## src/rtl/data_mem_lsu_if.sv

```systemverilog
// Bundle of the LSU request/response handshake and the data-memory req/gnt/rvalid bus.
// Latency: none (wires only).
// Backpressure: lsu_ready_o stalls the writeback stage; data_gnt_i stalls the bus request.
interface data_mem_lsu_if #(
    parameter int WORD_WIDTH = 32
);
    // Writeback-stage side
    logic                  lsu_valid_i;
    logic [1:0]            lsu_ctrl_i;
    logic                  lsu_we_i;
    logic                  lsu_sext_i;
    logic [WORD_WIDTH-1:0] lsu_addr_i;
    logic [WORD_WIDTH-1:0] lsu_wdata_i;
    logic                  lsu_ready_o;
    logic [WORD_WIDTH-1:0] lsu_rdata_o;
    logic                  lsu_rvalid_o;
    logic                  lsu_err_o;

    // Data-memory bus side
    logic                  data_req_o;
    logic [WORD_WIDTH-1:0] data_addr_o;
    logic                  data_we_o;
    logic [3:0]            data_be_o;
    logic [WORD_WIDTH-1:0] data_wdata_o;
    logic [WORD_WIDTH-1:0] data_rdata_i;
    logic                  data_rvalid_i;
    logic                  data_gnt_i;

    // The LSU itself: consumes pipeline requests, drives the memory bus
    modport master (
        input  lsu_valid_i, lsu_ctrl_i, lsu_we_i, lsu_sext_i, lsu_addr_i, lsu_wdata_i,
        output lsu_ready_o, lsu_rdata_o, lsu_rvalid_o, lsu_err_o,
        output data_req_o, data_addr_o, data_we_o, data_be_o, data_wdata_o,
        input  data_rdata_i, data_rvalid_i, data_gnt_i
    );

    // Environment view: pipeline plus memory
    modport slave (
        output lsu_valid_i, lsu_ctrl_i, lsu_we_i, lsu_sext_i, lsu_addr_i, lsu_wdata_i,
        input  lsu_ready_o, lsu_rdata_o, lsu_rvalid_o, lsu_err_o,
        input  data_req_o, data_addr_o, data_we_o, data_be_o, data_wdata_o,
        output data_rdata_i, data_rvalid_i, data_gnt_i
    );
endinterface

```

## src/rtl/data_mem_lsu.sv

```systemverilog
// Single-outstanding load/store unit: byte-lane formatting, req/gnt/rvalid bus, load align/extend.
// Latency: best case 3 cycles from accept to lsu_rvalid_o (req+gnt, rvalid, result pulse).
// Backpressure: lsu_ready_o low outside IDLE; request held until data_gnt_i. Option: MISALIGN_TRAP_EN.
module data_mem_lsu #(
    parameter int WORD_WIDTH = 32
) (
    input  logic           clk,
    input  logic           rst_n,
    data_mem_lsu_if.master bus
);

    typedef enum logic [1:0] {
        S_IDLE = 2'b00,
        S_REQ  = 2'b01,
        S_WAIT = 2'b10
    } state_t;

    localparam logic [1:0] SZ_BYTE = 2'b01;
    localparam logic [1:0] SZ_HALF = 2'b10;
    localparam logic [1:0] SZ_WORD = 2'b11;

    state_t                r_state;
    logic [1:0]            r_size;
    logic [1:0]            r_off;
    logic                  r_sext;
    logic                  r_we;
    logic                  r_req;
    logic [WORD_WIDTH-1:0] r_addr;
    logic [3:0]            r_be;
    logic [WORD_WIDTH-1:0] r_wdata;
    logic [WORD_WIDTH-1:0] r_rdata;
    logic                  r_rvalid;

    logic                  w_accept;
    logic                  w_misalign;
    logic [1:0]            w_off;
    logic [3:0]            w_be;
    logic [WORD_WIDTH-1:0] w_wdata;
    logic [WORD_WIDTH-1:0] w_shift;
    logic [WORD_WIDTH-1:0] w_load;

    assign w_accept = bus.lsu_valid_i && (r_state == S_IDLE) && (bus.lsu_ctrl_i != 2'b00);

`ifdef MISALIGN_TRAP_EN
    logic r_err;
    assign w_misalign = ((bus.lsu_ctrl_i == SZ_HALF) && bus.lsu_addr_i[0]) ||
                        ((bus.lsu_ctrl_i == SZ_WORD) && (bus.lsu_addr_i[1:0] != 2'b00));
    assign bus.lsu_err_o = r_err;
`else
    assign w_misalign    = 1'b0;
    assign bus.lsu_err_o = 1'b0;
`endif

    // Lane offset, byte enables and lane-replicated store data; half/word drop low address bits
    always_comb begin
        w_off   = 2'b00;
        w_be    = 4'b0000;
        w_wdata = bus.lsu_wdata_i;
        case (bus.lsu_ctrl_i)
            SZ_BYTE: begin
                w_off   = bus.lsu_addr_i[1:0];
                w_be    = 4'b0001 << bus.lsu_addr_i[1:0];
                w_wdata = {4{bus.lsu_wdata_i[7:0]}};
            end
            SZ_HALF: begin
                w_off   = {bus.lsu_addr_i[1], 1'b0};
                w_be    = 4'b0011 << {bus.lsu_addr_i[1], 1'b0};
                w_wdata = {2{bus.lsu_wdata_i[15:0]}};
            end
            SZ_WORD: begin
                w_off   = 2'b00;
                w_be    = 4'b1111;
                w_wdata = bus.lsu_wdata_i;
            end
            default: begin
                w_off   = 2'b00;
                w_be    = 4'b0000;
                w_wdata = bus.lsu_wdata_i;
            end
        endcase
    end

    // Bring the addressed lane down to bit 0 and extend byte/half results
    always_comb begin
        w_shift = bus.data_rdata_i >> {r_off, 3'b000};
        case (r_size)
            SZ_BYTE: w_load = {{(WORD_WIDTH-8){r_sext & w_shift[7]}}, w_shift[7:0]};
            SZ_HALF: w_load = {{(WORD_WIDTH-16){r_sext & w_shift[15]}}, w_shift[15:0]};
            default: w_load = w_shift;
        endcase
    end

    // Control FSM; every output is a register so the bus sees glitch-free, stable values
    always_ff @(posedge clk or negedge rst_n) begin
        if (!rst_n) begin
            r_state  <= S_IDLE;
            r_size   <= 2'b00;
            r_off    <= 2'b00;
            r_sext   <= 1'b0;
            r_we     <= 1'b0;
            r_req    <= 1'b0;
            r_addr   <= '0;
            r_be     <= 4'b0000;
            r_wdata  <= '0;
            r_rdata  <= '0;
            r_rvalid <= 1'b0;
`ifdef MISALIGN_TRAP_EN
            r_err    <= 1'b0;
`endif
        end else begin
            r_rvalid <= 1'b0;
`ifdef MISALIGN_TRAP_EN
            r_err    <= 1'b0;
`endif
            case (r_state)
                S_IDLE: begin
                    if (w_accept) begin
                        if (w_misalign) begin
                            // Rejected before reaching the bus; the unit stays idle
`ifdef MISALIGN_TRAP_EN
                            r_err <= 1'b1;
`endif
                        end else begin
                            r_size  <= bus.lsu_ctrl_i;
                            r_off   <= w_off;
                            r_sext  <= bus.lsu_sext_i;
                            r_we    <= bus.lsu_we_i;
                            r_addr  <= {bus.lsu_addr_i[WORD_WIDTH-1:2], 2'b00};
                            r_be    <= w_be;
                            r_wdata <= w_wdata;
                            r_req   <= 1'b1;
                            r_state <= S_REQ;
                        end
                    end
                end
                S_REQ: begin
                    // rvalid here cannot belong to this request and is dropped
                    if (bus.data_gnt_i) begin
                        r_req   <= 1'b0;
                        r_state <= S_WAIT;
                    end
                end
                S_WAIT: begin
                    if (bus.data_rvalid_i) begin
                        if (!r_we) begin
                            r_rdata <= w_load;
                        end
                        r_rvalid <= 1'b1;
                        r_state  <= S_IDLE;
                    end
                end
                default: begin
                    r_req   <= 1'b0;
                    r_state <= S_IDLE;
                end
            endcase
        end
    end

    assign bus.lsu_ready_o  = (r_state == S_IDLE);
    assign bus.lsu_rdata_o  = r_rdata;
    assign bus.lsu_rvalid_o = r_rvalid;
    assign bus.data_req_o   = r_req;
    assign bus.data_addr_o  = r_addr;
    assign bus.data_we_o    = r_we;
    assign bus.data_be_o    = r_be;
    assign bus.data_wdata_o = r_wdata;

endmodule
```

## src/flat_wrapper.sv

```systemverilog
// flat-port wrapper written by rule: the top's interface ports become plain ports
module data_mem_lsu_flat 
#(
    parameter int WORD_WIDTH = 32
)
  (clk, rst_n, bus_lsu_valid_i, bus_lsu_ctrl_i, bus_lsu_we_i, bus_lsu_sext_i, bus_lsu_addr_i, bus_lsu_wdata_i, bus_lsu_ready_o, bus_lsu_rdata_o, bus_lsu_rvalid_o, bus_lsu_err_o, bus_data_req_o, bus_data_addr_o, bus_data_we_o, bus_data_be_o, bus_data_wdata_o, bus_data_rdata_i, bus_data_rvalid_i, bus_data_gnt_i);
  data_mem_lsu_if #(.WORD_WIDTH(WORD_WIDTH)) bus_i ();
  input  logic clk;
  input  logic rst_n;
  input wire logic [$bits(bus_i.lsu_valid_i)-1:0] bus_lsu_valid_i;
  input wire logic [$bits(bus_i.lsu_ctrl_i)-1:0] bus_lsu_ctrl_i;
  input wire logic [$bits(bus_i.lsu_we_i)-1:0] bus_lsu_we_i;
  input wire logic [$bits(bus_i.lsu_sext_i)-1:0] bus_lsu_sext_i;
  input wire logic [$bits(bus_i.lsu_addr_i)-1:0] bus_lsu_addr_i;
  input wire logic [$bits(bus_i.lsu_wdata_i)-1:0] bus_lsu_wdata_i;
  output wire logic [$bits(bus_i.lsu_ready_o)-1:0] bus_lsu_ready_o;
  output wire logic [$bits(bus_i.lsu_rdata_o)-1:0] bus_lsu_rdata_o;
  output wire logic [$bits(bus_i.lsu_rvalid_o)-1:0] bus_lsu_rvalid_o;
  output wire logic [$bits(bus_i.lsu_err_o)-1:0] bus_lsu_err_o;
  output wire logic [$bits(bus_i.data_req_o)-1:0] bus_data_req_o;
  output wire logic [$bits(bus_i.data_addr_o)-1:0] bus_data_addr_o;
  output wire logic [$bits(bus_i.data_we_o)-1:0] bus_data_we_o;
  output wire logic [$bits(bus_i.data_be_o)-1:0] bus_data_be_o;
  output wire logic [$bits(bus_i.data_wdata_o)-1:0] bus_data_wdata_o;
  input wire logic [$bits(bus_i.data_rdata_i)-1:0] bus_data_rdata_i;
  input wire logic [$bits(bus_i.data_rvalid_i)-1:0] bus_data_rvalid_i;
  input wire logic [$bits(bus_i.data_gnt_i)-1:0] bus_data_gnt_i;
  assign bus_i.lsu_valid_i = bus_lsu_valid_i;
  assign bus_i.lsu_ctrl_i = bus_lsu_ctrl_i;
  assign bus_i.lsu_we_i = bus_lsu_we_i;
  assign bus_i.lsu_sext_i = bus_lsu_sext_i;
  assign bus_i.lsu_addr_i = bus_lsu_addr_i;
  assign bus_i.lsu_wdata_i = bus_lsu_wdata_i;
  assign bus_lsu_ready_o = bus_i.lsu_ready_o;
  assign bus_lsu_rdata_o = bus_i.lsu_rdata_o;
  assign bus_lsu_rvalid_o = bus_i.lsu_rvalid_o;
  assign bus_lsu_err_o = bus_i.lsu_err_o;
  assign bus_data_req_o = bus_i.data_req_o;
  assign bus_data_addr_o = bus_i.data_addr_o;
  assign bus_data_we_o = bus_i.data_we_o;
  assign bus_data_be_o = bus_i.data_be_o;
  assign bus_data_wdata_o = bus_i.data_wdata_o;
  assign bus_i.data_rdata_i = bus_data_rdata_i;
  assign bus_i.data_rvalid_i = bus_data_rvalid_i;
  assign bus_i.data_gnt_i = bus_data_gnt_i;
  data_mem_lsu #(.WORD_WIDTH(WORD_WIDTH)) u_core (.clk(clk), .rst_n(rst_n), .bus(bus_i));
endmodule
```

## config.mk

```make
export PLATFORM = asap7
export DESIGN_NAME = data_mem_lsu_flat
export DESIGN_NICKNAME = d
export VERILOG_FILES = /design/src/rtl/data_mem_lsu_if.sv /design/src/rtl/data_mem_lsu.sv /design/src/flat_wrapper.sv
export SDC_FILE = /design/constraint.sdc
export NUM_CORES = 1
export LEC_CHECK = 0
export ABC_AREA = 1
export BUFFER_PORTS_ARGS = -buffer_cell BUFx2_ASAP7_75t_R
export CORE_MARGIN = 1
export CORE_UTILIZATION = 40
export CORNER = TC
export CTS_BUF_LIST = BUFx16f_ASAP7_75t_R
export CTS_CLUSTER_SIZE = 28
export DETAILED_ROUTE_END_ITERATION = 7
export PLACE_DENSITY = 0.68
export SLEW_MARGIN = 20
export SYNTH_ARGS = -nofsm -noshare
export SYNTH_HDL_FRONTEND = slang
export SYNTH_SLANG_ARGS = --single-unit
```

## constraint.sdc

```tcl
# times in ps, capacitances in fF
create_clock -name clk -period 240 [get_ports clk]
set_clock_uncertainty 20 [all_clocks]
set_input_delay 48 -clock clk [delete_from_list [all_inputs] [get_ports clk]]
set_output_delay 48 -clock clk [all_outputs]
set_load 1 [all_outputs]
```

# Word-level counts from Yosys, hierarchy flattened
# Index checks and enable logic that the tools add are counted.
[word_totals]
regBits = 108
inputBits = 105
out_inout_bits = 105
elab_cells = 49
[op_classes]
n_eq_ne = 10
shifts = 3
n_mux = 13
bitwise = 4
n_reduce_logical = 8
[op_table]
columns = ["op", "n"]
rows = [
  ["$pmux W32 S2", 2],
  ["$shr A32 B5 Y32", 1],
  ["$pmux W4 S3", 1],
  ["$reduce_and A3 Y1", 3],
  ["$eq A2 B2 Y1 const B", 4],
  ["$eq A2 B1 Y1 const B", 3],
  ["$mux W2", 3],
  ["$pmux W2 S3", 1],
  ["$mux W1", 4],
  ["$ne A2 B2 Y1 const B", 2],
  ["$pmux W2 S2", 1],
  ["$shl A1 B2 Y4 const A", 1],
  ["$shl A2 B2 Y4 const A", 1],
  ["$pmux W1 S3", 1],
  ["$and A1 B1 Y1", 2],
  ["$logic_and A1 B1 Y1", 2],
  ["$logic_not A2 Y1", 1],
  ["$ne A2 B1 Y1 const B", 1],
  ["$not A1 Y1", 2],
  ["$reduce_and A2 Y1", 1],
  ["$reduce_bool A2 Y1", 1],
]

# Longest topological paths before layout
# Gate-level depths: netlist of run 1.
[depth]
ltp_word = 5
ltp_mapped = 8
ltp_nobuf = 6

# Worst setup path before layout of run 1
# No wires, ideal clock.
[synth_path]
path_kind = "flip-flop to flip-flop"
from = "register u_core.r_off[1]"
to = "register u_core.r_rdata[10] (netlist: u_core.bus.lsu_rdata_o[10])"
setup_ps = 27.0
arrival_ps = 213.2
required_ps = 193.0
setup_slack_ps = -20.2
path_stages_with_launch = 7
path_buffers = 2
period_less_slack_ps = 260.2
cell_sequence = "DFFASRHQNx1 -> BUFx12f -> INVx1 -> BUFx2 -> AOI21x1 -> AO21x1 -> AOI21x1"
[synth_between]
elab_chain_len = 3
[synth_lines]
columns = ["item", "line", "rtl"]
rows = [
  ["start, declared", "data_mem_lsu.sv:24", "logic [1:0] r_off;"],
  ["start signal, assigned", "data_mem_lsu.sv:125", "r_off <= w_off;"],
  ["$shr A32 B5 Y32 (*)", "data_mem_lsu.sv:85", "w_shift = bus.data_rdata_i >> {r_off, 3'b000};"],
  ["$and A1 B1 Y1", "data_mem_lsu.sv:87", "SZ_BYTE: w_load = {{(WORD_WIDTH-8){r_sext & w_shift[7]}}, w_shift[7:0]};"],
  ["$pmux W32 S2 (*)", "data_mem_lsu.sv:86", "case (r_size)"],
  ["end signal, assigned", "data_mem_lsu.sv:146", "r_rdata <= w_load;"],
  ["end, declared", "data_mem_lsu.sv:31", "logic [WORD_WIDTH-1:0] r_rdata;"],
]
# Every way passes the cells marked *; elsewhere a longest branch is shown, timed or not.
# A chain may end at the register's enable or synchronous reset.

# Worst setup path after layout of run 1
[layout_path]
from = "register u_core.r_state[1]"
to = "register u_core.r_wdata[4] (netlist: u_core.bus.data_wdata_o[4])"
[layout_between]
elab_chain_len = 4
[layout_lines]
columns = ["item", "line", "rtl"]
rows = [
  ["start, declared", "data_mem_lsu.sv:22", "state_t r_state;"],
  ["start signal, assigned", "data_mem_lsu.sv:96", "r_state <= S_IDLE;"],
  ["start signal, assigned", "data_mem_lsu.sv:132", "r_state <= S_REQ;"],
  ["start signal, assigned", "data_mem_lsu.sv:140", "r_state <= S_WAIT;"],
  ["$logic_not A2 Y1 (*)", "data_mem_lsu.sv:42, data_mem_lsu.sv:115", ""],
  ["$logic_and A1 B1 Y1 (2 in a row)", "data_mem_lsu.sv:42", "assign w_accept = bus.lsu_valid_i && (r_state == S_IDLE) && (bus.lsu_ctrl_i != 2'b00);"],
  ["$reduce_and A2 Y1 (no line) (*)", "--", ""],
  ["end signal, assigned", "data_mem_lsu.sv:130", "r_wdata <= w_wdata;"],
  ["end, declared", "data_mem_lsu.sv:30", "logic [WORD_WIDTH-1:0] r_wdata;"],
]
# Marks and branches as above.

==> results of run 1 <==
## worst min-delay path by stage
stage          slack (ps)  depth (start not counted)                          to
6_report                5                          3           u_core.r_state[1]
5_1_grt                 3                          3           u_core.r_state[1]
4_1_cts               0.4                          3           u_core.r_state[1]
3_5_place_dp           26                          1  u_core.bus.lsu_rdata_o[19]
3_3_place_gp           26                          1  u_core.bus.lsu_rdata_o[19]
2_1_floorplan           7                          0  u_core.bus.data_addr_o[10]
## flip-flops by register name (all words and copies together) (netlist names)
signal and cells:
u_core.r_off 2, u_core.bus.data_wdata_o 32, u_core.r_state 2, u_core.r_sext 1
u_core.bus.lsu_rvalid_o 1, u_core.r_size 2, u_core.bus.lsu_rdata_o 32, u_core.bus.data_be_o 4
u_core.bus.data_addr_o 30, u_core.bus.data_we_o 1, u_core.bus.data_req_o 1
## cell usage after synthesis
master,instances,area (sq um)
AOI221x1,1,0.204
OAI22x1,2,0.292
AND3x4,1,0.204
NAND3x2,1,0.292
BUFx2,18,1.31
INVx2,3,0.175
BUFx6f,11,1.60
AND3x1,3,0.262
OR2x2,1,0.0875
OA21x2,8,0.816
NOR2x1,110,9.62
INVx3,1,0.0729
OAI21x1,15,1.75
BUFx12f,1,0.262
NAND2x1,42,3.67
NOR2x2,4,0.583
BUFx3,5,0.437
AO22x1,3,0.394
AOI21x1,55,6.42
BUFx4f,3,0.350
OR3x1,5,0.437
AND2x2,66,5.77
AO21x1,90,7.87
TIEHIx1,1,0.0437
AOI22x1,6,0.875
INVx1,120,5.25
TIELOx1,1,0.0437
DFFASRHQNx1,108,40.9
AND2x4,1,0.146
NAND2x2,1,0.146
## stage by stage
step	total power [mW]	setup TNS [ps]	cells	utilization, %	worst slack [ps]
2_1_floorplan	2.19	-434	796	-	-17.9
3_3_place_gp	2.67	-1359	1135	52.3	-22.3
3_5_place_dp	2.68	-1728	1135	52.3	-25.7
4_1_cts	3.34	-901	1211	57.2	-12.8
5_1_grt	3.50	-1411	1217	58.0	-18.7
6_report	3.37	-777	1217	58.0	-12.3
## layout make-up
cell class	count	area [sq um]
timing repair buffer	332	28.3
tap	110	3.21
timing repair inverter	1	0.0875
inverter	124	5.63
sequential	108	40.9
tie	111	4.86
clock inverter	7	1.55
clock buffer	9	2.89
fill	1217	93.3
multi-input combinational	415	41.3
## cells in the final DEF (no fill, tap or decap), types with 2 or more instances in the layout
cell type / synthesis / routed
BUFx2: 18 / 253
INVx1: 120 / 119
DFFASRHQNx1: 108 / 108
TIEHIx1: 1 / 108
AO21x1: 90 / 90
NOR2x1: 110 / 89
AND2x2: 66 / 62
AOI21x1: 55 / 55
BUFx3: 5 / 47
NAND2x1: 42 / 42
NOR2x2: 4 / 25
BUFx6f: 11 / 23
OAI21x1: 15 / 15
BUFx16f: 0 / 10
OA21x2: 8 / 8
AOI22x1: 6 / 6
BUFx12f: 1 / 6
AND2x4: 1 / 5
OR3x1: 5 / 5
INVx8: 0 / 4
AND3x1: 3 / 3
AO22x1: 3 / 3
TIELOx1: 1 / 3
INVx2: 3 / 2
INVx4: 0 / 2
OAI22x1: 2 / 2
## cells by family after synthesis
| group | share of synthesized area [%] |
|---|---|
| AOI/OAI and AO/OA | 20.6 |
| buffers and inverters | 10.5 |
| DFF | 45.3 |
| and+or+nand+nor | 23.5 |
| other | 0.0968 |
## layer usage
metal | share of wire (%) | vias up | global-route usage (%)
M6 | 0 | 0 | 0
M3 | 48 | 453 | 18.6
M7 | 0 | - | 0
M1 | - | 2821 | -
M5 | 5.3 | 0 | 3.21
M2 | 36 | 3823 | 20.0
M4 | 11 | 121 | 3.60
## worst reg2reg max path, stage delays in order (launching register included)
cell and delay [ps]:
DFFASRHQNx1 67, AND2x4 29, INVx4 10, NOR2x2 21
BUFx6f 33, BUFx12f 26, NOR2x2 10, AO21x1 16
## power breakdown
part | internal [mW] | switching, mW
clock | 0.286 | 0.251
combinational | 0.907 | 0.833
sequential | 0.905 | 0.188
## what timing repair did
item | 4_1_cts | 5_1_grt
hold endpoints to repair | 53 | 0
hold buffers | 49 | 0
cloned | 3 | 1
pin swaps | 5 | 3
setup endpoints to repair | 106 | 106
resized for setup | 36 | 23
setup buffers | 8 | 5
==> out/summary.txt, run 1 <==
Final Cell Area - 129 sq um
Syn. warnings - 1
M2 wire length - 780 um
Worst EP required - 250 ps
initial DRC count - 100
CTS Buffer Depth - 2
share of cells above drive strength 1 - 41.4%
max frequency - 3.96 GHz
Total Wirelength - 2190 um
TritonCTS clock tree - done
via count - 7218
cell mode on critical path - NOR2x2
crit path buf inv count - 3
Slew headroom - 65.6%
R2R Path Start - u_core.r_state[1]
P per Cell Area - 26200 nW/um^2
leak pwr - 96.9 nW
first-pass GRT wire length - 3420 um
layout net count - 1207
CP Depth - 7
Routed M3 length - 1050 um
GRT Total Usage - 9.23%
endpoint type of the worst setup path - flop
n_diodes - 0
Netlist cell types - 30
Worst R2R End - u_core.bus.data_wdata_o[4]
TritonCTS buffer count - 9
end of the critical path - u_core.bus.data_wdata_o[4]
Starting Density - 40.7%
worst setup margin - -12.3 ps
vias in the first global route - 7051
I/O Buffers - 206
min-delay worst type - in -> reg
H-tree depth - 3
pin count of the biggest net entering global routing - 38
status - finished with violations
failing checks - setup timing
max-cap violation count - 0
die width - 17.0 um
row count - 55
DR DRC count - 0
CP Cell Sequence - AND2x4 -> INVx4 -> NOR2x2 -> BUFx6f -> BUFx12f -> NOR2x2 -> AO21x1
Die H - 17.0 um
register area share after synthesis - 45.3%
kind of critical path - reg -> reg
WL per Instance - 1.80 um
grt ovf - 0
slew at the pin closest to its max-slew limit - 110 ps
clock sink count - 108
Synth Cell Area - 90.3 sq um
Final Setup Violations - 93
RSZ-0062 raised after global routing - yes
Worst-path clk slew - 15 ps
total die area - 290 sq um
Period Utilization, post-route - 105%
VDD IR max - 7090 uV
fin crit period - 252 ps
routed wl M4 - 238 um
Final ANT Viol Nets - 0
Detailed Place HPWL - 1660 um
CP max stage cell - DFFASRHQNx1
Cell Area, Placed - 116 sq um
post-synthesis cell count - 687
worst-path fanout max - 8
Skew-Pair Late Insertion Delay - 49 ps
Synth Register Bits - 108
R2R depth - 7
clock root cell - BUFx16f
number of detailed-route iterations in the first pass - 2
Slew Viols, Final - 0
max incr delay on CP - 67 ps
final hold slack - 4.78 ps
Area Overhead vs Synth - 42.6%
CP startpoint kind - flop
Via density - 5.93
crit-path leading delay family - flip-flops
placeable core area - 222 sq um
Worst Hold Launch - bus_data_rvalid_i
GPL Wtd Cong - 0.556
Final Hold Fails - 0
# IOs - 210
mean post-synth cell area - 0.131 sq um
worst path arrival time - 262 ps
Setup crit start - u_core.r_state[1]
r2r setup slk - -12 ps
Note: power is estimated with default switching activity, not from simulation.
==> inputs of run 2 (changes only) <==
--- a/config.mk
+++ b/config.mk
@@ -13,7 +13,8 @@
 export CTS_BUF_LIST = BUFx16f_ASAP7_75t_R
 export CTS_CLUSTER_SIZE = 28
 export DETAILED_ROUTE_END_ITERATION = 7
-export PLACE_DENSITY = 0.68
+export PLACE_DENSITY = 0.65
+export REMOVE_ABC_BUFFERS = 1
 export SLEW_MARGIN = 20
 export SYNTH_ARGS = -nofsm -noshare
 export SYNTH_HDL_FRONTEND = slang
==> constraint.sdc (replaced) <==
# times in ps, capacitances in fF
create_clock -name clk -period 250 [get_ports clk]
set_clock_uncertainty 20 [all_clocks]
set_input_delay 50 -clock clk [delete_from_list [all_inputs] [get_ports clk]]
set_output_delay 50 -clock clk [all_outputs]
set_load 1 [all_outputs]
==> run 2 against run 1 <==
  * The flow still finishes with violations (setup timing)
  * Combinational power down 7%
  * Register-to-register slack better by 11 ps
  * Global-route usage down 0.58 points
  * Sequential power down 4%
  * Cell count down 0.82%
  * Critical path depth down 4
  * Hold slack worse by 4.1 ps
  * Critical path type is now reg -> out
  * Critical endpoint is now bus_lsu_ready_o
  * Largest cell class is now flip-flops and latches
==> out/summary.txt, run 2 (synthesis gave the netlist of run 1 again) <==
status - finished with violations
failing checks - setup timing
Slew headroom - 71.6% (+6.0 points)
placeable core area - 222 sq um (unchanged)
max-cap violation count - 0 (unchanged)
worst-path fanout max - 2 (-6)
Psw - 1.19 mW (-6.6%)
Worst EP required - 180 ps (-70 ps)
Area Overhead vs Synth - 40.9%
H-tree depth - 3 (unchanged)
placed insts - 1145 (+0.88%)
sequential share of power - 33.1% (+0.7 points)
clock sink count - 108 (unchanged)
TritonCTS buffer count - 9 (unchanged)
layout net count - 1197 (-0.83%)
Total Wirelength - 2060 um (-5.8%)
vias in the first global route - 6687 (-5.2%)
die width - 17.0 um (unchanged)
Worst-path clk slew - 17 ps (+2 ps)
via count - 6997 (-3.1%)
endpoint type of the worst setup path - output pin
most common cell after layout, fill and taps aside - BUFx2
initial DRC count - 131 (+31%)
R2R depth - 7 (unchanged)
Worst Hold Path Cells - 2 (-1)
most frequent cells in the layout - BUFx2 (238), INVx1 (120), DFFASRHQNx1 (108), TIEHIx1 (108), NOR2x1 (94)
WL per Instance - 1.71 um (-5.0%)
leak pwr - 94.0 nW (-3.0%)
clock root cell - BUFx16f
worst setup margin - -2.45 ps (+9.88 ps)
RSZ-0062 raised after global routing - yes
max frequency - 3.96 GHz
Clock Power Share - 16.0% (about the same)
total die area - 290 sq um (unchanged)
Skew-Pair Late Insertion Delay - 49 ps (about the same)
Final ANT Viol Nets - 0 (unchanged)
Via density - 5.80 (-2.3%)
CTS Buffer Depth - 2 (unchanged)
I/O Buffers - 206 (unchanged)
CP startpoint kind - flop
share of cells above drive strength 1 - 40.3% (-1.1 points)
final cell count without fillers - 1207 (-0.82%)
TritonCTS clock tree - done
Int Power - 1.99 mW (-5.1%)
GPL Wtd Cong - 0.568 (+2.1%)
Worst R2R End - u_core.bus.data_addr_o[4]
Period Utilization, post-route - 101%
slew at the pin closest to its max-slew limit - 91.0 ps (-19.1 ps)
Final Cell Area - 127 sq um (-1.2%)
Detailed Place HPWL - 1610 um (-3.1%)
r2r setup slk - -1 ps (+11 ps)
fillers - 1221 (+0.33%)
Worst Hold Launch - bus_lsu_wdata_i[2]
Cell Area, Placed - 117 sq um (+0.94%)
fin crit period - 252 ps
GRT Total Usage - 8.65% (-0.58 points)
R2R Path Start - u_core.r_state[1]
row count - 55 (unchanged)
# IOs - 210 (unchanged)
pin count of the biggest net entering global routing - 45 (+18%)
total power - 3.18 mW (-5.7%)
Post-Place Setup Slack - -7.19 ps (+18.5 ps)
kind of critical path - reg -> out
Switching Share - 37.4% (-0.36 points)
worst path arrival time - 182 ps (-80 ps)
Logic pwr share - 50.9% (-0.7 points)
Slew Viols, Final - 0 (unchanged)
first-pass GRT wire length - 3200 um (-6.5%)
grt ovf - 0 (unchanged)
n_diodes - 0 (unchanged)
number of detailed-route iterations in the first pass - 4 (+2)
WHS Endpoint - u_core.bus.data_wdata_o[2]
P per Cell Area - 25000 nW/um^2 (-4.5%)
Die H - 17.0 um (unchanged)
min-delay worst type - in -> reg
VDD IR max - 7630 uV (+7.6%)
DR DRC count - 0 (unchanged)
final hold slack - 0.687 ps (-4.09 ps)
Final Setup Violations - 12 (-87%)
Starting Density - 40.7% (unchanged)
Final Hold Fails - 0 (unchanged)
## run 2: worst max-delay path by stage
stage,startpoint,endpoint,slack (ps),cells after the start
final,u_core.r_state[1],bus_lsu_ready_o,-2,3
after global routing,u_core.r_state[0],u_core.bus.lsu_rdata_o[13],-11,6
after CTS,u_core.r_state[1],bus_lsu_ready_o,-4,3
after detailed placement,u_core.r_off[1],u_core.bus.lsu_rdata_o[20],-7,6
after global placement,bus_lsu_ctrl_i[0],u_core.bus.data_wdata_o[18],-4,6
after floorplan,u_core.r_state[0],u_core.bus.data_wdata_o[16],-244,5
## run 2: power by group through the flow
stage | combinational (mW) | clock (mW) | sequential, mW
after floorplan | 0.980 | 0 | 1.05
after global routing | 1.71 | 0.528 | 1.07
final | 1.62 | 0.507 | 1.05
after CTS | 1.59 | 0.515 | 1.04
after global placement | 1.52 | 0 | 1.05
after detailed placement | 1.53 | 0 | 1.05
## run 2: stage by stage
step | TNS [ps] | util, %
finish | -8.66 | 57.3
global route | -419 | 57.3
CTS | -41.8 | 56.3
detailed placement | -261 | 52.7
global placement | -103 | 52.7
floorplan | -19113 | -
## run 2: critical path: stages (launching register included)
cell and delay (ps):
DFFASRHQNx1 69, AND2x4 31, BUFx6f 18, BUFx6f 15
## run 2: final cells by class
| class | instances | area [sq um] | area share (%) |
|---|---|---|---|
| Clock buffer | 9 | 2.89 | 2.27 |
| Clock inverter | 7 | 1.71 | 1.34 |
| Inverter | 124 | 5.51 | 4.33 |
| Multi-Input combinational cell | 415 | 40.8 | 32.0 |
| Sequential cell | 108 | 40.9 | 32.2 |
| Tap cell | 110 | 3.21 | 2.52 |
| Tie cell | 111 | 4.86 | 3.82 |
| Timing Repair Buffer | 323 | 27.4 | 21.5 |
## run 2: metal layers
layer / vias up / global-route usage, % / wire length, um / share of wire, %
M7: - / 0 / 0 / 0
M6: 0 / 0 / 0 / 0
M5: 0 / 3.42 / 125 / 6.1
M4: 117 / 3.51 / 245 / 12
M3: 439 / 16.3 / 929 / 45
M2: 3640 / 19.6 / 762 / 37
M1: 2801 / - / - / -
## run 2: what timing repair did
item | 4_1_cts | 5_1_grt
resized for setup | 9 | 25
setup buffers | 8 | 3
hold buffers | 31 | 3
endpoints found under the hold margin | 44 | 3
endpoints found under the setup margin | 51 | 90
cloned | 0 | 1
pin swaps | 2 | 9
==> inputs of run 3 (changes only) <==
==> constraint.sdc (replaced) <==
# times in ps, capacitances in fF
create_clock -name clk -period 255 [get_ports clk]
set_clock_uncertainty 20 [all_clocks]
set_input_delay 51 -clock clk [delete_from_list [all_inputs] [get_ports clk]]
set_output_delay 51 -clock clk [all_outputs]
set_load 1 [all_outputs]
==> run 3 against run 2 <==
  * The run still ends with setup timing unresolved
  * Largest cell class unchanged
  * Sequential cell count unchanged
  * Sequential power about the same
  * First-iteration DRC count decreased by 18%
  * Register-to-register slack got worse by 2 ps
  * Critical path type is now reg -> reg
  * Die area unchanged
  * Cell count decreased by 1.2%
  * Worst setup slack got worse by 1.4 ps
  * Sequential share of layout area increased by 0.052 points
  * Largest power group unchanged
  * Global-route usage increased by 0.19 points
==> out/summary.txt, run 3 (synthesis gave the netlist of run 1 again) <==
TritonCTS clock tree - done
TritonCTS buffer count - 9 (unchanged)
Worst-path clk slew - 17 ps (about the same)
P per Cell Area - 24600 nW/um^2 (-1.5%)
RSZ-0062 raised after global routing - yes
vias in the first global route - 6740 (+0.79%)
Total Wirelength - 2160 um (+4.9%)
CTS Buffer Depth - 2 (unchanged)
most frequent cells in the layout - BUFx2 (233), INVx1 (120), DFFASRHQNx1 (108), TIEHIx1 (108), NOR2x1 (98)
number of detailed-route iterations in the first pass - 4 (unchanged)
Area Overhead vs Synth - 40.6%
CP Cell Sequence - AND2x4 -> INVx3 -> NOR2x2 -> BUFx6f -> BUFx6f -> BUFx16f -> NOR2x1 -> AO21x1
Period Utilization, post-route - 102%
Slew Viols, Final - 0 (unchanged)
status - finished with violations
CP Depth - 8 (+5)
crit-path leading delay family - buffers and inverters
VDD IR max - 6670 uV (-12%)
fillers - 1260 (+3.2%)
worst path arrival time - 272 ps (+90 ps)
fin crit period - 259 ps
worst setup margin - -3.84 ps (-1.39 ps)
Routed M3 length - 989 um (+6.5%)
clock sink count - 108 (unchanged)
Setup crit start - u_core.r_state[0]
Worst R2R End - u_core.bus.data_addr_o[17]
max-cap violation count - 0 (unchanged)
Skew-Pair Late Insertion Delay - 51 ps (about the same)
crit path buf inv count - 4 (+2)
most common cell after layout, fill and taps aside - BUFx2
failing checks - setup timing
Via density - 5.92 (+2.1%)
slew at the pin closest to its max-slew limit - 95.3 ps (+4.26 ps)
grt ovf - 0 (unchanged)
clock root cell - BUFx16f
sequential share of power - 33.0% (about the same)
R2R Path Start - u_core.r_state[0]
min-delay worst type - in -> async
total power - 3.13 mW (-1.7%)
Slew headroom - 70.2% (-1.3 points)
end of the critical path - u_core.bus.data_addr_o[17]
via count - 7057 (+0.86%)
# IOs - 210 (unchanged)
worst-path fanout max - 5 (+3)
CP startpoint kind - flop
layout net count - 1182 (-1.3%)
H-tree depth - 3 (unchanged)
Worst EP required - 268 ps (+88 ps)
R2R depth - 8 (+1)
M2 wire length - 815 um (+7.0%)
I/O Buffers - 206 (unchanged)
leak pwr - 94.6 nW (+0.65%)
max incr delay on CP - 69 ps (about the same)
die width - 17.0 um (unchanged)
Switching Share - 37.5% (+0.094 points)
endpoint type of the worst setup path - flop
placeable core area - 222 sq um (unchanged)
cell mode on critical path - BUFx6f
row count - 55 (unchanged)
kind of critical path - reg -> reg
Starting Density - 40.7% (unchanged)
Die H - 17.0 um (unchanged)
total die area - 290 sq um (unchanged)
WL per Instance - 1.81 um (+6.2%)
pin count of the biggest net entering global routing - 39 (-13%)
Psw - 1.17 mW (-1.4%)
Int Power - 1.95 mW (-1.8%)
Final Setup Violations - 19 (+7)
Logic pwr share - 51.0% (about the same)
initial DRC count - 107 (-18%)
n_diodes - 0 (unchanged)
first-pass GRT wire length - 3280 um (+2.3%)
GRT Total Usage - 8.84% (+0.19 points)
GPL Wtd Cong - 0.567 (-0.12%)
final hold slack - 0.375 ps (-0.312 ps)
max frequency - 3.86 GHz
Clock Power Share - 16.0% (about the same)
r2r setup slk - -4 ps (-2 ps)
DR DRC count - 0 (unchanged)
Final ANT Viol Nets - 0 (unchanged)
Detailed Place HPWL - 1610 um (-0.16%)
CP max stage cell - DFFASRHQNx1
routed wl M4 - 227 um (-7.3%)
share of cells above drive strength 1 - 39.1% (-1.2 points)
Final Hold Fails - 0 (unchanged)
-- run 3: cell count changes in the layout (fill, tap and decap cells not counted), moves of 3 or more --
cell | previous run | this run
BUFx3 | 49 | 37
NOR2x1 | 94 | 98
BUFx16f | 9 | 12
BUFx2 | 238 | 233
BUFx6f | 30 | 25
NOR2x2 | 20 | 16
-- run 3: timing repair --
action	CTS	global route
resized for setup	8	31
hold buffers	29	0
setup endpoints to repair	59	91
endpoints found under the hold margin	53	0
cloned	1	8
pin swaps	2	10
setup buffers	8	5
-- run 3: worst min path at each step --
stage / start / end / cells past startpoint
global route: bus_lsu_wdata_i[20] / u_core.bus.data_wdata_o[20] / 3
finish: rst_n / u_core.bus.data_addr_o[15] / 2
global placement: u_core.bus.data_wdata_o[22] / u_core.bus.data_wdata_o[22] / 1
detailed placement: u_core.bus.data_wdata_o[20] / u_core.bus.data_wdata_o[20] / 1
floorplan: rst_n / u_core.bus.data_addr_o[10] / 0
CTS: bus_lsu_wdata_i[20] / u_core.bus.data_wdata_o[20] / 3
-- run 3: power by group through the flow --
stage	logic [mW]	registers [mW]	clock network, mW
finish	1.59	1.03	0.500
global route	1.68	1.04	0.518
CTS	1.53	1.02	0.504
detailed placement	1.46	1.03	0
global placement	1.45	1.03	0
floorplan	0.961	1.03	0
-- run 3: routing by layer --
metal	vias to the layer above	share of wire (%)	GRT usage (%)
M3	434	46	16.8
M5	0	6.0	3.59
M6	0	0	0
M4	119	10	3.21
M2	3733	38	20.1
M7	-	0	0
M1	2771	-	-
-- run 3: stage by stage --
| step | setup TNS [ps] | std cells | cell area (sq um) | setup slack, ps | util [%] |
|---|---|---|---|---|---|
| finish | -31.6 | 1192 | 127 | -3.84 | 57.2 |
| global route | -478 | 1192 | 127 | -11.3 | 57.2 |
| CTS | -44.9 | 1181 | 124 | -2.84 | 55.7 |
| detailed placement | -84.2 | 1127 | 115 | -9.12 | 52.0 |
| global placement | -4.44 | 1127 | 115 | -1.57 | 52.0 |
| floorplan | -18583 | 758 | 91.1 | -239 | - |
-- run 3: area by class of cell --
type,count,area (sq um),area share (%)
Inverter,124,5.54,4.36
Sequential cell,108,40.9,32.2
Multi-Input combinational cell,415,40.5,31.9
Clock buffer,9,2.89,2.27
Tie cell,111,4.86,3.82
Clock inverter,7,1.87,1.47
Timing Repair Buffer,308,27.2,21.4
Tap cell,110,3.21,2.52
